<file path="config.mk">
export PLATFORM = ihp-sg13g2
export DESIGN_NAME = ahb_bus_arbiter
export DESIGN_NICKNAME = d
export VERILOG_FILES = /design/src/rtl/ahb_bus_arbiter.sv
export SDC_FILE = /design/constraint.sdc
export NUM_CORES = 1
export LEC_CHECK = 0
export BUFFER_PORTS_ARGS = -buffer_cell sg13g2_buf_2
export CAP_MARGIN = 20
export CELL_PAD_IN_SITES_DETAIL_PLACEMENT = 1
export CELL_PAD_IN_SITES_GLOBAL_PLACEMENT = 1
export CORE_MARGIN = 24
export CORE_UTILIZATION = 39
export DETAILED_ROUTE_END_ITERATION = 10
export GPL_TIMING_DRIVEN = 0
export HOLD_SLACK_MARGIN = 0.12
export PLACE_DENSITY = 0.79
export SYNTH_ARGS = -nofsm -noshare
export SYNTH_HDL_FRONTEND = slang
export SYNTH_SLANG_ARGS = --single-unit
</file>
<file path="constraint.sdc">
create_clock -name HCLK -period 7.65 [get_ports HCLK]
set_clock_uncertainty 0.1 [all_clocks]
set_input_delay 0.3825 -clock HCLK [delete_from_list [all_inputs] [get_ports HCLK]]
set_output_delay 0.3825 -clock HCLK [all_outputs]
set_load 0.02 [all_outputs]
</file>
<file path="src/rtl/ahb_bus_arbiter.sv">
// ahb_bus_arbiter: round-robin AHB arbiter with burst/lock ownership hold and default-master parking
module ahb_bus_arbiter #(
  parameter int NUM_MASTERS    = 16,
  parameter int MASTER_W       = 4,
  parameter int DEFAULT_MASTER = 0
) (
  input  logic                   HCLK,
  input  logic                   HRESETn,
  input  logic [NUM_MASTERS-1:0] HBUSREQ,
  input  logic [NUM_MASTERS-1:0] HLOCK,
  input  logic                   HREADY,
  input  logic [1:0]             HTRANS,
  input  logic [2:0]             HBURST,
  output logic [NUM_MASTERS-1:0] HGRANT,
  output logic [MASTER_W-1:0]    HMASTER,
  output logic                   HMASTLOCK
);
  typedef enum logic [1:0] {ARB, BURST, LOCKED, LOCK_TAIL} state_t;
  localparam logic [MASTER_W-1:0] DEF = MASTER_W'(DEFAULT_MASTER);
  state_t state_q, state_d;
  logic [MASTER_W-1:0] own_q, own_d, ptr_q, ptr_d, mst_q, mst_d, win;
  logic [3:0] cnt_q, cnt_d, load;
  logic mlock_q, mlock_d, permit, own_lock, win_lock, nonseq_fixed, seq, idle;
  int sum;
  assign HGRANT       = NUM_MASTERS'(1) << own_q;
  assign HMASTER      = mst_q;
  assign HMASTLOCK    = mlock_q;
  assign own_lock     = |(HLOCK & (NUM_MASTERS'(1) << own_q));
  assign win_lock     = |(HLOCK & (NUM_MASTERS'(1) << win));
  assign seq          = HTRANS == 2'b11;
  assign idle         = HTRANS == 2'b00;
  assign nonseq_fixed = HTRANS == 2'b10 && HBURST[2:1] != 2'b00;
  assign load         = HBURST[2] ? (HBURST[1] ? 4'd14 : 4'd6) : 4'd2;
  // round-robin search starting just after the pointer; the pointer itself is tried last
  always_comb begin
    win = ptr_q;
    sum = 0;
    for (int i = NUM_MASTERS; i >= 1; i--) begin
      sum = int'(ptr_q) + i;
      if (sum >= NUM_MASTERS) sum = sum - NUM_MASTERS;
      if (|(HBUSREQ & (NUM_MASTERS'(1) << sum))) win = MASTER_W'(sum);
    end
  end
  // per-accepted-transfer bookkeeping; every register holds while HREADY is low
  always_comb begin
    state_d = state_q;
    own_d   = own_q;
    ptr_d   = ptr_q;
    mst_d   = mst_q;
    mlock_d = mlock_q;
    cnt_d   = cnt_q;
    permit  = 1'b0;
    if (HREADY) begin
      mst_d   = own_q;
      mlock_d = own_lock;
      case (state_q)
        ARB: begin
          cnt_d   = nonseq_fixed ? load : cnt_q;
          state_d = nonseq_fixed ? BURST : ARB;
          permit  = !nonseq_fixed;
        end
        BURST: begin
          permit  = idle || (seq && cnt_q == 4'd0);
          state_d = permit ? ARB : BURST;
          cnt_d   = (seq && cnt_q != 4'd0) ? cnt_q - 4'd1 : cnt_q;
        end
        LOCKED: begin
          cnt_d   = nonseq_fixed ? load : (seq && cnt_q != 4'd0) ? cnt_q - 4'd1 : cnt_q;
          state_d = own_lock ? LOCKED : LOCK_TAIL;
        end
        default: begin
          state_d = ARB;
          permit  = 1'b1;
        end
      endcase
      if (permit) begin
        own_d = |HBUSREQ ? win : DEF;
        ptr_d = |HBUSREQ ? win : ptr_q;
        if (|HBUSREQ && win_lock) state_d = LOCKED;
      end
    end
  end
  // state registers, asynchronously parked on the default master
  always_ff @(posedge HCLK or negedge HRESETn) begin
    if (!HRESETn) begin
      state_q <= ARB;
      own_q   <= DEF;
      ptr_q   <= DEF;
      mst_q   <= DEF;
      mlock_q <= 1'b0;
      cnt_q   <= 4'd0;
    end else begin
      state_q <= state_d;
      own_q   <= own_d;
      ptr_q   <= ptr_d;
      mst_q   <= mst_d;
      mlock_q <= mlock_d;
      cnt_q   <= cnt_d;
    end
  end
endmodule
</file>
# Word-level counts from Yosys, hierarchy flattened
# Index checks and enable logic that the tools add are counted.
totals:
  reg_bits: 19
  out_inout_bits: 21
classes:
  eq_ne: 5
  reduce_logical: 34
  shift: 18
  magnitude_cmp: 16
  mux: 47
  n_addsub: 33
  n_bitwise: 18
ops:
  columns: ["operator", "count"]
  rows:
  - ["$mux W32", 16]
  - ["$shl A1 B32 Y16 const A", 16]
  - ["$reduce_or A16 Y1", 19]
  - ["$and A16 B16 Y16", 18]
  - ["$sub A5 B5 Y6 const B", 15]
  - ["$mux W4", 22]
  - ["$ge A5 B5 Y1 const B", 15]
  - ["$add A4 B4 Y5 const B", 8]
  - ["$shl A1 B4 Y16 const A", 2]
  - ["$add A4 B3 Y5 const B", 4]
  - ["$pmux W4 S3", 1]
  - ["$add A4 B2 Y5 const B", 2]
  - ["$sub A6 B5 Y7 const B", 1]
  - ["$add A4 B5 Y6 const B", 1]
  - ["$eq A2 B2 Y1 const B", 3]
  - ["$ge A6 B5 Y1 const B", 1]
  - ["$pmux W2 S3", 1]
  - ["$reduce_and A3 Y1", 2]
  - ["$add A4 B1 Y5 const B", 1]
  - ["$logic_and A1 B1 Y1", 4]
  - ["$logic_not A2 Y1", 2]
  - ["$logic_not A4 Y1", 1]
  - ["$mux W1", 4]
  - ["$mux W2", 2]
  - ["other kinds (10)", 10]

# Depth between registers and ports, before layout
# Gate-level depths: netlist (run 1).
logic_depth:
  ltp_word: 28
  depth_mapped: 18

# Worst setup path after synthesis (run 1)
# Ideal clock, no wire load.
synth_path:
  path_kind: "in2reg"
  startpoint: "in HBUSREQ[12]"
  endpoint: "reg state_q[1]"
  path_slack_ps: 5057
  n_path_buf: 1
  cell_stages: 14
  required_ps: 7412
  arrival_ps: 2355
  cell_sequence: "buf_1 -> mux2_1 -> nand3_1 -> nand3_1 -> nor4_2 -> nand3_1 -> a221oi_1 -> o21ai_1 -> a221oi_1 -> xnor2_1 -> nor2b_2 -> a22oi_1 -> a21o_1 -> a221oi_1"
synth_between:
  elab_chain_cells: 24
  elab_cells_between_ends: 55
  classes_between: "shift: 1; mux: 18; bitwise: 17; reduce/logical: 19"
synth_lines:
  columns: ["item", "line_no", "rtl"]
  rows:
  - ["start: declaration", "9", "input logic [NUM_MASTERS-1:0] HBUSREQ,"]
  - ["$and A16 B16 Y16", "41", "if (|(HBUSREQ & (NUM_MASTERS'(1) << sum))) win = MASTER_W'(sum);"]
  - ["$reduce_or A16 Y1", "41", null]
  - ["$mux W4 (16 in series)", "41", null]
  - ["$shl A1 B4 Y16", "29", "assign win_lock = |(HLOCK & (NUM_MASTERS'(1) << win));"]
  - ["$and A16 B16 Y16", "29", null]
  - ["$reduce_or A16 Y1", "29", null]
  - ["$logic_and A1 B1 Y1 (*)", "79", "if (|HBUSREQ && win_lock) state_d = LOCKED;"]
  - ["$mux W2 (*)", "79", null]
  - ["$mux W2 (*)", "76", "if (permit) begin"]
  - ["end signal: assignment", "93", "state_q <= state_d;"]
  - ["end: declaration", "20", "state_t state_q, state_d;"]
# Every way passes the cells marked *; elsewhere a longest branch is shown, timed or not.
# A chain may end at the register's enable or synchronous reset.

# Final worst setup path (run 1)
layout_path:
  startpoint: "reg ptr_q[1]"
  endpoint: "reg state_q[1]"
layout_between:
  elab_chain_cells: 28
  elab_cells_between_ends: 134
  classes_between: "add/sub: 32; order compare: 16; shift: 17; mux: 34; bitwise: 17; reduce/logical: 18"
layout_lines:
  columns: ["item", "line_no", "rtl"]
  rows:
  - ["start: declaration", "21", "logic [MASTER_W-1:0] own_q, own_d, ptr_q, ptr_d, mst_q, mst_d, win;"]
  - ["start signal: assignment", "95", "ptr_q <= ptr_d;"]
  - ["$add A4 B5 Y6", "39", "sum = int'(ptr_q) + i;"]
  - ["$sub A6 B5 Y7 or $ge A6 B5 Y1 (tied branches)", "40", "if (sum >= NUM_MASTERS) sum = sum - NUM_MASTERS;"]
  - ["$mux W32", "40", null]
  - ["$shl A1 B32 Y16", "41", null]
  - ["$and A16 B16 Y16", "41", null]
  - ["$reduce_or A16 Y1", "41", null]
  - ["$mux W4 (15 in series)", "41", null]
  - ["$mux W4 (*)", "41", null]
  - ["$shl A1 B4 Y16 (*)", "29", null]
  - ["$and A16 B16 Y16 (*)", "29", null]
  - ["$reduce_or A16 Y1 (*)", "29", null]
  - ["$logic_and A1 B1 Y1 (*)", "79", null]
  - ["$mux W2 (*)", "79", null]
  - ["$mux W2 (*)", "76", null]
# Marks and branches as above.

==> results of run 1 <==
## cells in the final DEF, fill, tap and decap left out, types with 13 or more instances in the layout
cell type and n:
and3_1 19, nand2b_1 16, nor4_1 14, nor2b_1 33, and2_1 32, nor2_1 49
nand3b_1 13, buf_8 14, buf_2 62, o21ai_1 31, a22oi_1 48, a21oi_1 33
nor3_1 18, inv_1 17, buf_1 89, mux2_1 45, a221oi_1 20, a21o_1 16
dfrbpq_1 19, nand2_1 52, nand3_1 32, nand4_1 13
## tightest hold or removal path: cells and delay by family, from the launching register on
kind               cells  cell delay (ns)
and+or+nand+nor        1             0.06
AOI/OAI and AO/OA      1             0.03
DFF                    1             0.17
## state kept, by name, summed over array words and instances (netlist names)
register and count:
HMASTER 4, cnt_q 4, own_q 4, ptr_q 4, state_q 2, HMASTLOCK 1
## worst max-delay path by stage
stage	startpoint	endpoint	slack (ns)	cells past startpoint
3_3_place_gp	HBUSREQ[14]	state_q[1]$_DFFE_PN0P_	4.43	15
4_1_cts	ptr_q[1]$_DFFE_PN0P_	state_q[1]$_DFFE_PN0P_	3.60	20
3_5_place_dp	ptr_q[1]$_DFFE_PN0P_	state_q[1]$_DFFE_PN0P_	3.61	20
6_report	ptr_q[1]$_DFFE_PN0P_	state_q[1]$_DFFE_PN0P_	3.53	20
2_1_floorplan	HBUSREQ[12]	state_q[1]$_DFFE_PN0P_	5.06	14
5_1_grt	ptr_q[1]$_DFFE_PN0P_	state_q[1]$_DFFE_PN0P_	3.33	20
## power by group through the flow
stage / clock network [uW] / registers, uW / logic, uW
CTS: 75.9 / 224 / 1620
global route: 81.1 / 226 / 1770
floorplan: 0 / 228 / 1140
detailed placement: 0 / 224 / 1620
global placement: 0 / 222 / 1500
finish: 74.9 / 223 / 1660
## routing by layer
layer   up-vias  GRT usage
Metal5        -          0
Metal4       17    0.02565
Metal3      437     0.1622
Metal2     2762     0.2527
Metal1     2548          -
## layout make-up
class	instances	area (um2)	share of cell area
Multi-Input combinational cell	530	5777	0.6574
Buffer	68	997.9	0.1136
Sequential cell	19	930.8	0.1059
Timing Repair Buffer	108	870.9	0.09911
Clock buffer	5	117.9	0.01342
Inverter	16	87.09	0.009911
Clock inverter	1	5.443	0.0006195
## Yosys cell counts
cell      number
nand2_1       52
and4_1         7
or3_1          2
nor2b_2        2
nand2b_1      16
buf_16         7
nor4_1        14
nor2_2         3
nand3b_1      13
or4_1          4
buf_2         14
nor3_1        18
nor3_2         1
o21ai_1       31
mux4_1         5
nand3_1       32
mux2_1        45
buf_1         29
nor2b_1       33
nand4_1       13
dfrbpq_1      19
buf_8          9
buf_4          9
or2_1          9
xor2_1         1
a22oi_1       48
inv_1         16
a21oi_2        1
and3_1        19
a21o_1        16
and2_1        32
a221oi_1      20
a21o_2         1
nor4_2         3
nor2_1        49
a21oi_1       33
xnor2_1        7
## per-stage QoR
step	hold WS (ns)	setup slack, ns	area (um2)
finish	0.1937	3.531	8787
global route	0.2209	3.325	8787
CTS	0.1964	3.598	8787
detailed placement	0.1868	3.613	8664
global placement	0.1852	4.431	8228
floorplan	0.1770	5.057	7793
## logic make-up (layout without fill, tap and decap cells)
logic type	after synthesis	count (layout)
DFF	19	19
AOI/OAI and AO/OA	150	150
buffers and inverters	84	198
muxes	50	50
and+or+nand+nor	322	322
xor gates and xnor gates	8	8
==> impl_metrics.yaml, run 1 <==
status:
  status: "complete, no violations"
yosys:
  yosys-top-cells-area: "dfrbpq_1, mux2_1, a22oi_1"
  synth_warnings: 1
  syn_avg_cell_area_um2: 12.31
  netlist_area_um2: 7793
  synthSimpleGateAreaFrac: 0.3887
  synth_top_cell_by_area: "dfrbpq_1"
  synth_fp_nets: 673
  ys_seq_elements: 19
  synthMuxAreaShare: 0.1293
  ys_seq_area_frac: 0.1195
  yosys.cell_types.count: 37
  synth-xor-area-share: 0.01490
  synth_comb_area_leader: "simple AND/OR/NAND/NOR gates"
  syn_inst: 633
  synth-compound-area-share: 0.2084
  yosys.area.top_type_share: 0.1195
global_routing:
  grt_max_degree: 9
  first_global_vias: 5650
  grt_usage: 0.1069
  grt.overflow.total: 0
  grt_pass1_wl_um: 43450
  antenna_found_initial: 0
clock_network:
  clk_pin_slew_ns: 0.03
  post-cts-setup-buffers: 0
  clock-sinks: 19
  cts_max_level: 2
  cts_hold_buf: 0
  clockRootBuffer: "buf_8"
  clock_latency_ns: 0.14
  ctsLongestPathBuffers: 2
  post_cts_resize_count: 0
  cts_tree: "done"
  numCtsBuffers: 5
route:
  wl_per_cell_um: 39.35
  routed-wl-metal4_um: 3850
  drc: 0
  top_layer_used: "Metal5"
  ant_nets: 0
  dr_wl_metal3_um: 12840
  drtIter0Drc: 601
  via_per_inst: 7.716
  wirelength_um: 29400
  first_pass_iters: 5
  vias: 5764
  metal2_length_um: 12550
setup_path:
  r2r_cells: 20
  r2r_end: "state_q[1]$_DFFE_PN0P_"
  cp_common_cell: "buf_1"
  slowest_stage: "xnor2_1"
  cp_num_buf_inv: 9
  timing.rr.start: "ptr_q[1]$_DFFE_PN0P_"
  worstPathCellList: "buf_16, buf_16, buf_1, buf_16, buf_1, buf_4, buf_1, buf_2, buf_1, nor2_1, nor4_1, nand3_1, a221oi_1, o21ai_1, a221oi_1, xnor2_1, nor2b_2, a22oi_1, a21o_1, a221oi_1"
  crit_required_ns: 7.55
  critPathMaxFanout: 8
  worstSetupPathType: "flop to flop"
  worstSetupStartpointType: "flop"
  cp_top_family: "buffers and inverters"
  cpPeakStageDelay_ns: 0.38
  worstPathArrival_ns: 4.02
  endpoint_kind: "flop"
  r2r_slack_ns: 3.53
layout:
  syn_to_final_growth_pct: 12.76
  antenna_cells: 0
  instances_no_fill: 747
  nets: 788
  drive_gt1_frac: 0.1379
  post-route-util: 0.4576
  nFillCells: 1474
timing:
  maxSlewViolCount: 0
  drv_fanout: 0
  rsz0062_at_grt: "no"
  fin_crit_sh: 0.5384
  setup-violations-final: 0
  finalCriticalPeriod_ns: 4.119
  tns_ns: 0
  slew_headroom: 0.8165
  max_freq_ghz: 0.2428
  worst_slew_pin_slew_ns: 0.4602
  hold_viol_final: 0
power_and_ir_drop:
  p_sw_frac: 0.5112
  power_uw: 1959
  p_switching_uw: 1002
  pwr-share-clk: 0.038
  ir_worst_vdd_mv: 3.395
  p_leak_uw: 0.6229
  power_frac_seq: 0.114
  p_per_area_nw_per_um2: 223.0
  internal-power_uw: 957.1
  power_frac_comb: 0.848
hold_path:
  whs_endpoint: "HMASTLOCK$_DFFE_PN0P_"
  hold_path_depth: 2
  hold_start: "HMASTLOCK$_DFFE_PN0P_"
  hold_class: "flop to flop"
place:
  io_buffers: 48
  dp_hpwl_um: 24240
  dpl.cell_count: 741
  place.gp.congestion: 0.5981
die:
  die_w_um: 189.4
  dieHeight_um: 189.4
  dieArea_um2: 35860
  start_util: 0.4058
  taps: 0
  num_rows: 36
  ioPinCount: 61
  core_um2: 19200
flow_run:
  drv_cap: 0
Power figures use the tool's default switching activity.
==> run 2: changes to the inputs <==
ABC_AREA = 1   (was unset)
PLACE_DENSITY = 0.82   (was 0.79)
clock period = 4.2 ns   (was 7.65 ns; I/O delays follow)
==> run 2 against run 1 <==
Against the previous run:
- sequential power grew 82%
- routed wire length shrank 20%
- global-route usage shrank 1.1 points
- largest cell class unchanged
==> impl_metrics.yaml, run 2 <==
status:
  status: "complete, no violations"
clock_network:
  cts_hold_buf: 0
  post-cts-setup-buffers: 0
  clockRootBuffer: "buf_4"
  clk_pin_slew_ns: 0.04
  cts_tree: "done"
  clock_latency_ns: 0.19
  post_cts_resize_count: 0
  numCtsBuffers: 5
  clock-sinks: 19
  cts_max_level: 2
  ctsLongestPathBuffers: 2
place:
  dp_hpwl_um: 20100
  place.gp.congestion: 0.5265
  io_buffers: 56
  dpl.cell_count: 750
die:
  start_util: 0.4038
  num_rows: 34
  die_w_um: 181.0
  core_um2: 17090
  taps: 0
  dieHeight_um: 181.0
  ioPinCount: 61
  dieArea_um2: 32770
yosys:
  yosys.cell_types.count: 34
  synth_warnings: 1
  yosys-top-cells-area: "dfrbpq_1, nand2_1, a22oi_1"
  ys_seq_area_frac: 0.1349
  synth_fp_nets: 693
  synth-main-ff-cell: "dfrbpq_1"
  yosys.area.top_type_share: 0.1349
  syn_inst: 653
  synth_common_cells: "nand2_1, nor2_1, a22oi_1"
  synth_top_cell_by_area: "dfrbpq_1"
  syn_avg_cell_area_um2: 10.57
  yosysMostFrequentCell: "nand2_1"
  netlist_area_um2: 6900
  ys_seq_elements: 19
route:
  wirelength_um: 23650
  wl_per_cell_um: 31.29
  first_pass_iters: 4
  drtIter0Drc: 463
  via_per_inst: 6.894
  drc: 0
  vias: 5212
  ant_nets: 0
timing:
  drv_fanout: 0
  worst_slew_pin_slew_ns: 0.3494
  rsz0062_at_grt: "no"
  fin_crit_sh: 0.8211
  tns_ns: 0
  hold_viol_final: 0
  finalCriticalPeriod_ns: 3.449
  max_freq_ghz: 0.2900
  setup-violations-final: 0
  maxSlewViolCount: 0
  slew_headroom: 0.8607
power_and_ir_drop:
  p_sw_frac: 0.5498
  p_leak_uw: 0.5317
  power_uw: 2849
  p_per_area_nw_per_um2: 366.0
  power_frac_comb: 0.829
  ir_worst_vdd_mv: 20.06
  power_frac_seq: 0.142
  pwr-share-clk: 0.029
  p_switching_uw: 1566
  internal-power_uw: 1282
setup_path:
  endpoint_kind: "flop"
  crit_required_ns: 4.17
  worstSetupStartpointType: "flop"
  r2r_cells: 33
  r2r_end: "state_q[1]$_DFFE_PN0P_"
  worstSetupPathType: "flop to flop"
  slowest_stage: "nand3_1"
  r2r_slack_ns: 0.75
  worstPathArrival_ns: 3.42
  timing.rr.start: "ptr_q[0]$_DFFE_PN0P_"
  cp_common_cell: "nand2_2"
  critPathMaxFanout: 8
  cpPeakStageDelay_ns: 0.26
global_routing:
  grt_usage: 0.09546
  grt_max_degree: 9
  grt.overflow.total: 0
  first_global_vias: 5109
  grt_pass1_wl_um: 36500
  antenna_found_initial: 0
hold_path:
  whs_endpoint: "cnt_q[3]$_DFFE_PN0P_"
  hold_path_depth: 3
  hold_class: "input port to flop"
  hold_start: "HBURST[1]"
layout:
  syn_to_final_growth_pct: 12.81
  nFillCells: 1419
  most-common-layout-cells: "nand2_1, nor2_1, a22oi_1, inv_1, buf_2"
  nets: 797
  post-route-util: 0.4555
  instances_no_fill: 756
  multi_input_area_um2: 4863
  antenna_cells: 0
  final-seq-area_um2: 930.8
  drive_gt1_frac: 0.2209
  final_common_cell: "nand2_1"
flow_run:
  drv_cap: 0
## run 2: changes by cell type after synthesis, moves of 22 or more
cell	delta
nor2_1	+37
nand2_1	+65
nand2_2	+27
nor2b_1	-27
mux2_1	-45
inv_1	+44
and2_1	-22
## run 2: routing by layer
metal,wire (um),track usage,vias to the layer above
Metal4,2546,0.02137,12
Metal1,-,-,2448
Metal2,12130,0.2538,2435
Metal5,65,0,-
Metal3,8908,0.1245,317
## run 2: per-stage QoR
step / instance area (um2) / hold WS (ns) / worst slack, ns
after global placement: 7408 / 0.1854 / 1.362
after CTS: 7784 / 0.1258 / 0.7837
after global routing: 7784 / 0.1343 / 0.4327
after floorplan: 6900 / 0.1889 / 1.822
after detailed placement: 7706 / 0.1868 / 0.7968
final: 7784 / 0.1296 / 0.7514
## run 2: critical path, delay by kind of cell, from the launching register on
kind            cells  cell delay [ns]
simple gates       20             1.60
buf+inv             7             0.93
compound gates      6             0.46
flops               1             0.22
## run 2: area by class of cell
type,count,share of cell area
flip-flops and latches,19,0.1196
clock buffers,5,0.009324
plain buffers,40,0.07599
inverters,77,0.06620
repair buffers,97,0.1035
multi-input cells,517,0.6247
clock inverters,1,0.0006993
## run 2: how the worst max path moves through the flow
stage,from,to,slack [ns]
global placement,ptr_q[2]$_DFFE_PN0P_,state_q[1]$_DFFE_PN0P_,1.36
detailed placement,ptr_q[0]$_DFFE_PN0P_,state_q[1]$_DFFE_PN0P_,0.80
finish,ptr_q[0]$_DFFE_PN0P_,state_q[1]$_DFFE_PN0P_,0.75
CTS,ptr_q[0]$_DFFE_PN0P_,state_q[1]$_DFFE_PN0P_,0.78
floorplan,ptr_q[1]$_DFFE_PN0P_,state_q[1]$_DFFE_PN0P_,1.82
global route,ptr_q[0]$_DFFE_PN0P_,state_q[1]$_DFFE_PN0P_,0.43
## run 2: cell families after synthesis
group / after synthesis / synth area share
xor gates and xnor gates: 3 / 0.006313
AOI/OAI and AO/OA: 152 / 0.2272
buffers and inverters: 117 / 0.1605
and+or+nand+nor: 362 / 0.4711
DFF: 19 / 0.1349
## run 2: power groups by stage
stage	Clock [uW]	Combinational, uW	Sequential, uW
2_1_floorplan	0	1740	407
3_3_place_gp	0	2200	404
3_5_place_dp	0	2340	407
4_1_cts	85.6	2340	405
5_1_grt	94.2	2630	411
6_report	83.7	2360	405
==> run 3: changes to the inputs <==
ABC_AREA = 0   (was 1)
PLACE_DENSITY = 0.79   (was 0.82)
clock period = 3.4 ns   (was 4.2 ns; I/O delays follow)
==> run 3 against run 2 <==
Against the previous run:
- routed wire length grew 27%
- final area grew 17%
- core utilization grew 1.8 points
- non-clock buffer count grew 61
- sequential share of layout area shrank 1.7 points
- largest power group unchanged
==> impl_metrics.yaml, run 3 (synthesized netlist as in run 1, its figures left out) <==
status:
  status: "complete, no violations"
clock_network:
  clockRootBuffer: "buf_8"
  clock_latency_ns: 0.14
  ctsLongestPathBuffers: 2
  clock-sinks: 19
  numCtsBuffers: 5
  cts_max_level: 2
  cts_tree: "done"
  clk_pin_slew_ns: 0.03
route:
  drtIter0Drc: 667
  drc: 0
  dr_wl_metal3_um: 12970
  routed-wl-metal4_um: 4212
  vias: 5970
  ant_nets: 0
  wl_per_cell_um: 38.95
  wirelength_um: 29950
  via_per_inst: 7.763
  first_pass_iters: 5
  metal2_length_um: 12590
power_and_ir_drop:
  ir_worst_vdd_mv: 5.301
  p_leak_uw: 0.6066
  p_per_area_nw_per_um2: 513.2
setup_path:
  endpoint_kind: "flop"
  worstPathArrival_ns: 3.16
  slowest_stage: "a221oi_1"
  cp_common_cell: "a221oi_1"
  r2r_cells: 21
  worstSetupPathType: "flop to flop"
  crit_cells: 21
  crit_path_start: "ptr_q[1]$_DFFE_PN0P_"
  worstPathCellList: "buf_16, buf_16, buf_2, buf_8, buf_2, buf_2, buf_1, nor2b_1, a22oi_1, nor2_1, nor4_2, nand3_1, a221oi_1, o21ai_1, a221oi_1, xnor2_1, buf_4, mux2_1, a221oi_1, a21o_1, a221oi_1"
  crit_required_ns: 3.31
  critPathMaxFanout: 8
  cp_top_family: "buffers and inverters"
  timing.rr.start: "ptr_q[1]$_DFFE_PN0P_"
  worstSetupStartpointType: "flop"
  cp_num_buf_inv: 8
  cpPeakStageDelay_ns: 0.24
hold_path:
  hold_class: "input port to flop"
  hold_path_depth: 3
  hold_start: "HBURST[2]"
global_routing:
  grt.overflow.total: 0
  first_global_vias: 5722
  grt_usage: 0.1078
  antenna_found_initial: 0
  grt_max_degree: 9
  grt_pass1_wl_um: 43880
layout:
  syn_to_final_growth_pct: 16.74
  multi_input_area_um2: 5821
  instances_no_fill: 769
  nets: 810
  drive_gt1_frac: 0.1756
  nFillCells: 1461
  post-route-util: 0.4737
  final-seq-area_um2: 930.8
  stdcell_area_um2: 9097
  final_common_cell: "buf_1"
  most-common-layout-cells: "buf_1, buf_2, nand2_1, nor2_1, a22oi_1"
  antenna_cells: 0
timing:
  maxSlewViolCount: 0
  worst_slew_pin_slew_ns: 0.4651
  holdWs_ns: 0.1337
  drv_fanout: 0
  slew_headroom: 0.8145
  fin_crit_sh: 0.9572
  max_freq_ghz: 0.3073
  setup-violations-final: 0
  finalCriticalPeriod_ns: 3.254
  hold_viol_final: 0
place:
  dp_hpwl_um: 24240
  dpl.cell_count: 741
  dpl-instance-area_um2: 8664
  place.gp.congestion: 0.5981
  io_buffers: 48
die:
  die_w_um: 189.4
  num_rows: 36
  dieHeight_um: 189.4
  start_util: 0.4058
  ioPinCount: 61
  core_um2: 19200
  taps: 0
  dieArea_um2: 35860
flow_run:
  drv_cap: 0
run 3: cell types whose count changed in the layout (fill, tap and decap cells not counted), sizes merged, moves of 14 or more:
| cell | before | now |
|---|---|---|
| a21o | 3 | 17 |
| a22oi | 66 | 48 |
| and2 | 10 | 32 |
| and3 | 3 | 19 |
| buf | 142 | 202 |
| inv | 78 | 17 |
| mux2 | 0 | 45 |
| nand2 | 144 | 52 |
| nor2 | 106 | 52 |
| nor2b | 8 | 35 |
run 3: what timing repair did:
item	4_1_cts	5_1_grt
resized for setup	16	17
setup buffers	9	12
endpoints found under the hold margin	1	0
pin swaps	5	10
hold buffers	1	0
endpoints found under the setup margin	6	3
run 3: layer usage:
layer / track usage / up-vias / part of all wire
Metal1: - / 2590 / -
Metal2: 0.2582 / 2826 / 0.42
Metal3: 0.1626 / 528 / 0.43
Metal4: 0.02368 / 26 / 0.14
Metal5: 0 / - / 0.0059
run 3: report_power, final:
part | switching, uW | total (uW) | internal (uW)
Combinational | 2230 | 4000 | 1770
Sequential | 38.7 | 501 | 462
Clock | 58.4 | 168 | 109
run 3: per-stage QoR:
step                      worst slack (ns)  power [uW]  setup TNS, ns
after floorplan                     0.8969        3082              0
after global placement              0.3312        3875              0
after global routing              -0.03500        4940       -0.03500
after CTS                          0.01714        4448              0
final                               0.1455        4669              0
after detailed placement           -0.6367        4141         -1.338
run 3: area by class of cell:
type	count	area share
Buffer	68	0.1099
Clock buffer	5	0.01296
Clock inverter	1	0.0005983
Inverter	16	0.009573
Multi-Input combinational cell	530	0.6398
Sequential cell	19	0.1023
Timing Repair Buffer	130	0.1248
run 3: path summary, 6_finish.rpt:
path | end | slack [ns]
worst min register to register | HMASTLOCK$_DFFE_PN0P_ | 0.19
worst min-delay path | cnt_q[3]$_DFFE_PN0P_ | 0.13
worst max-delay path | state_q[1]$_DFFE_PN0P_ | 0.15
worst max register to register | state_q[1]$_DFFE_PN0P_ | 0.15
max in group asynchronous | own_q[0]$_DFFE_PN0P_ | 2.65
min in group asynchronous | cnt_q[3]$_DFFE_PN0P_ | 0.37
run 3: worst reg2reg max path, stage by stage (launching register included):
cell and delay (ns):
dfrbpq_1 0.21, buf_16 0.10, buf_16 0.07, buf_2 0.16, buf_8 0.12, buf_2 0.16
buf_2 0.13, buf_1 0.20, nor2b_1 0.08, a22oi_1 0.13, nor2_1 0.07, nor4_2 0.15
nand3_1 0.12, a221oi_1 0.17, o21ai_1 0.13, a221oi_1 0.24, xnor2_1 0.15, buf_4 0.14
mux2_1 0.16, a221oi_1 0.15, a21o_1 0.11, a221oi_1 0.07
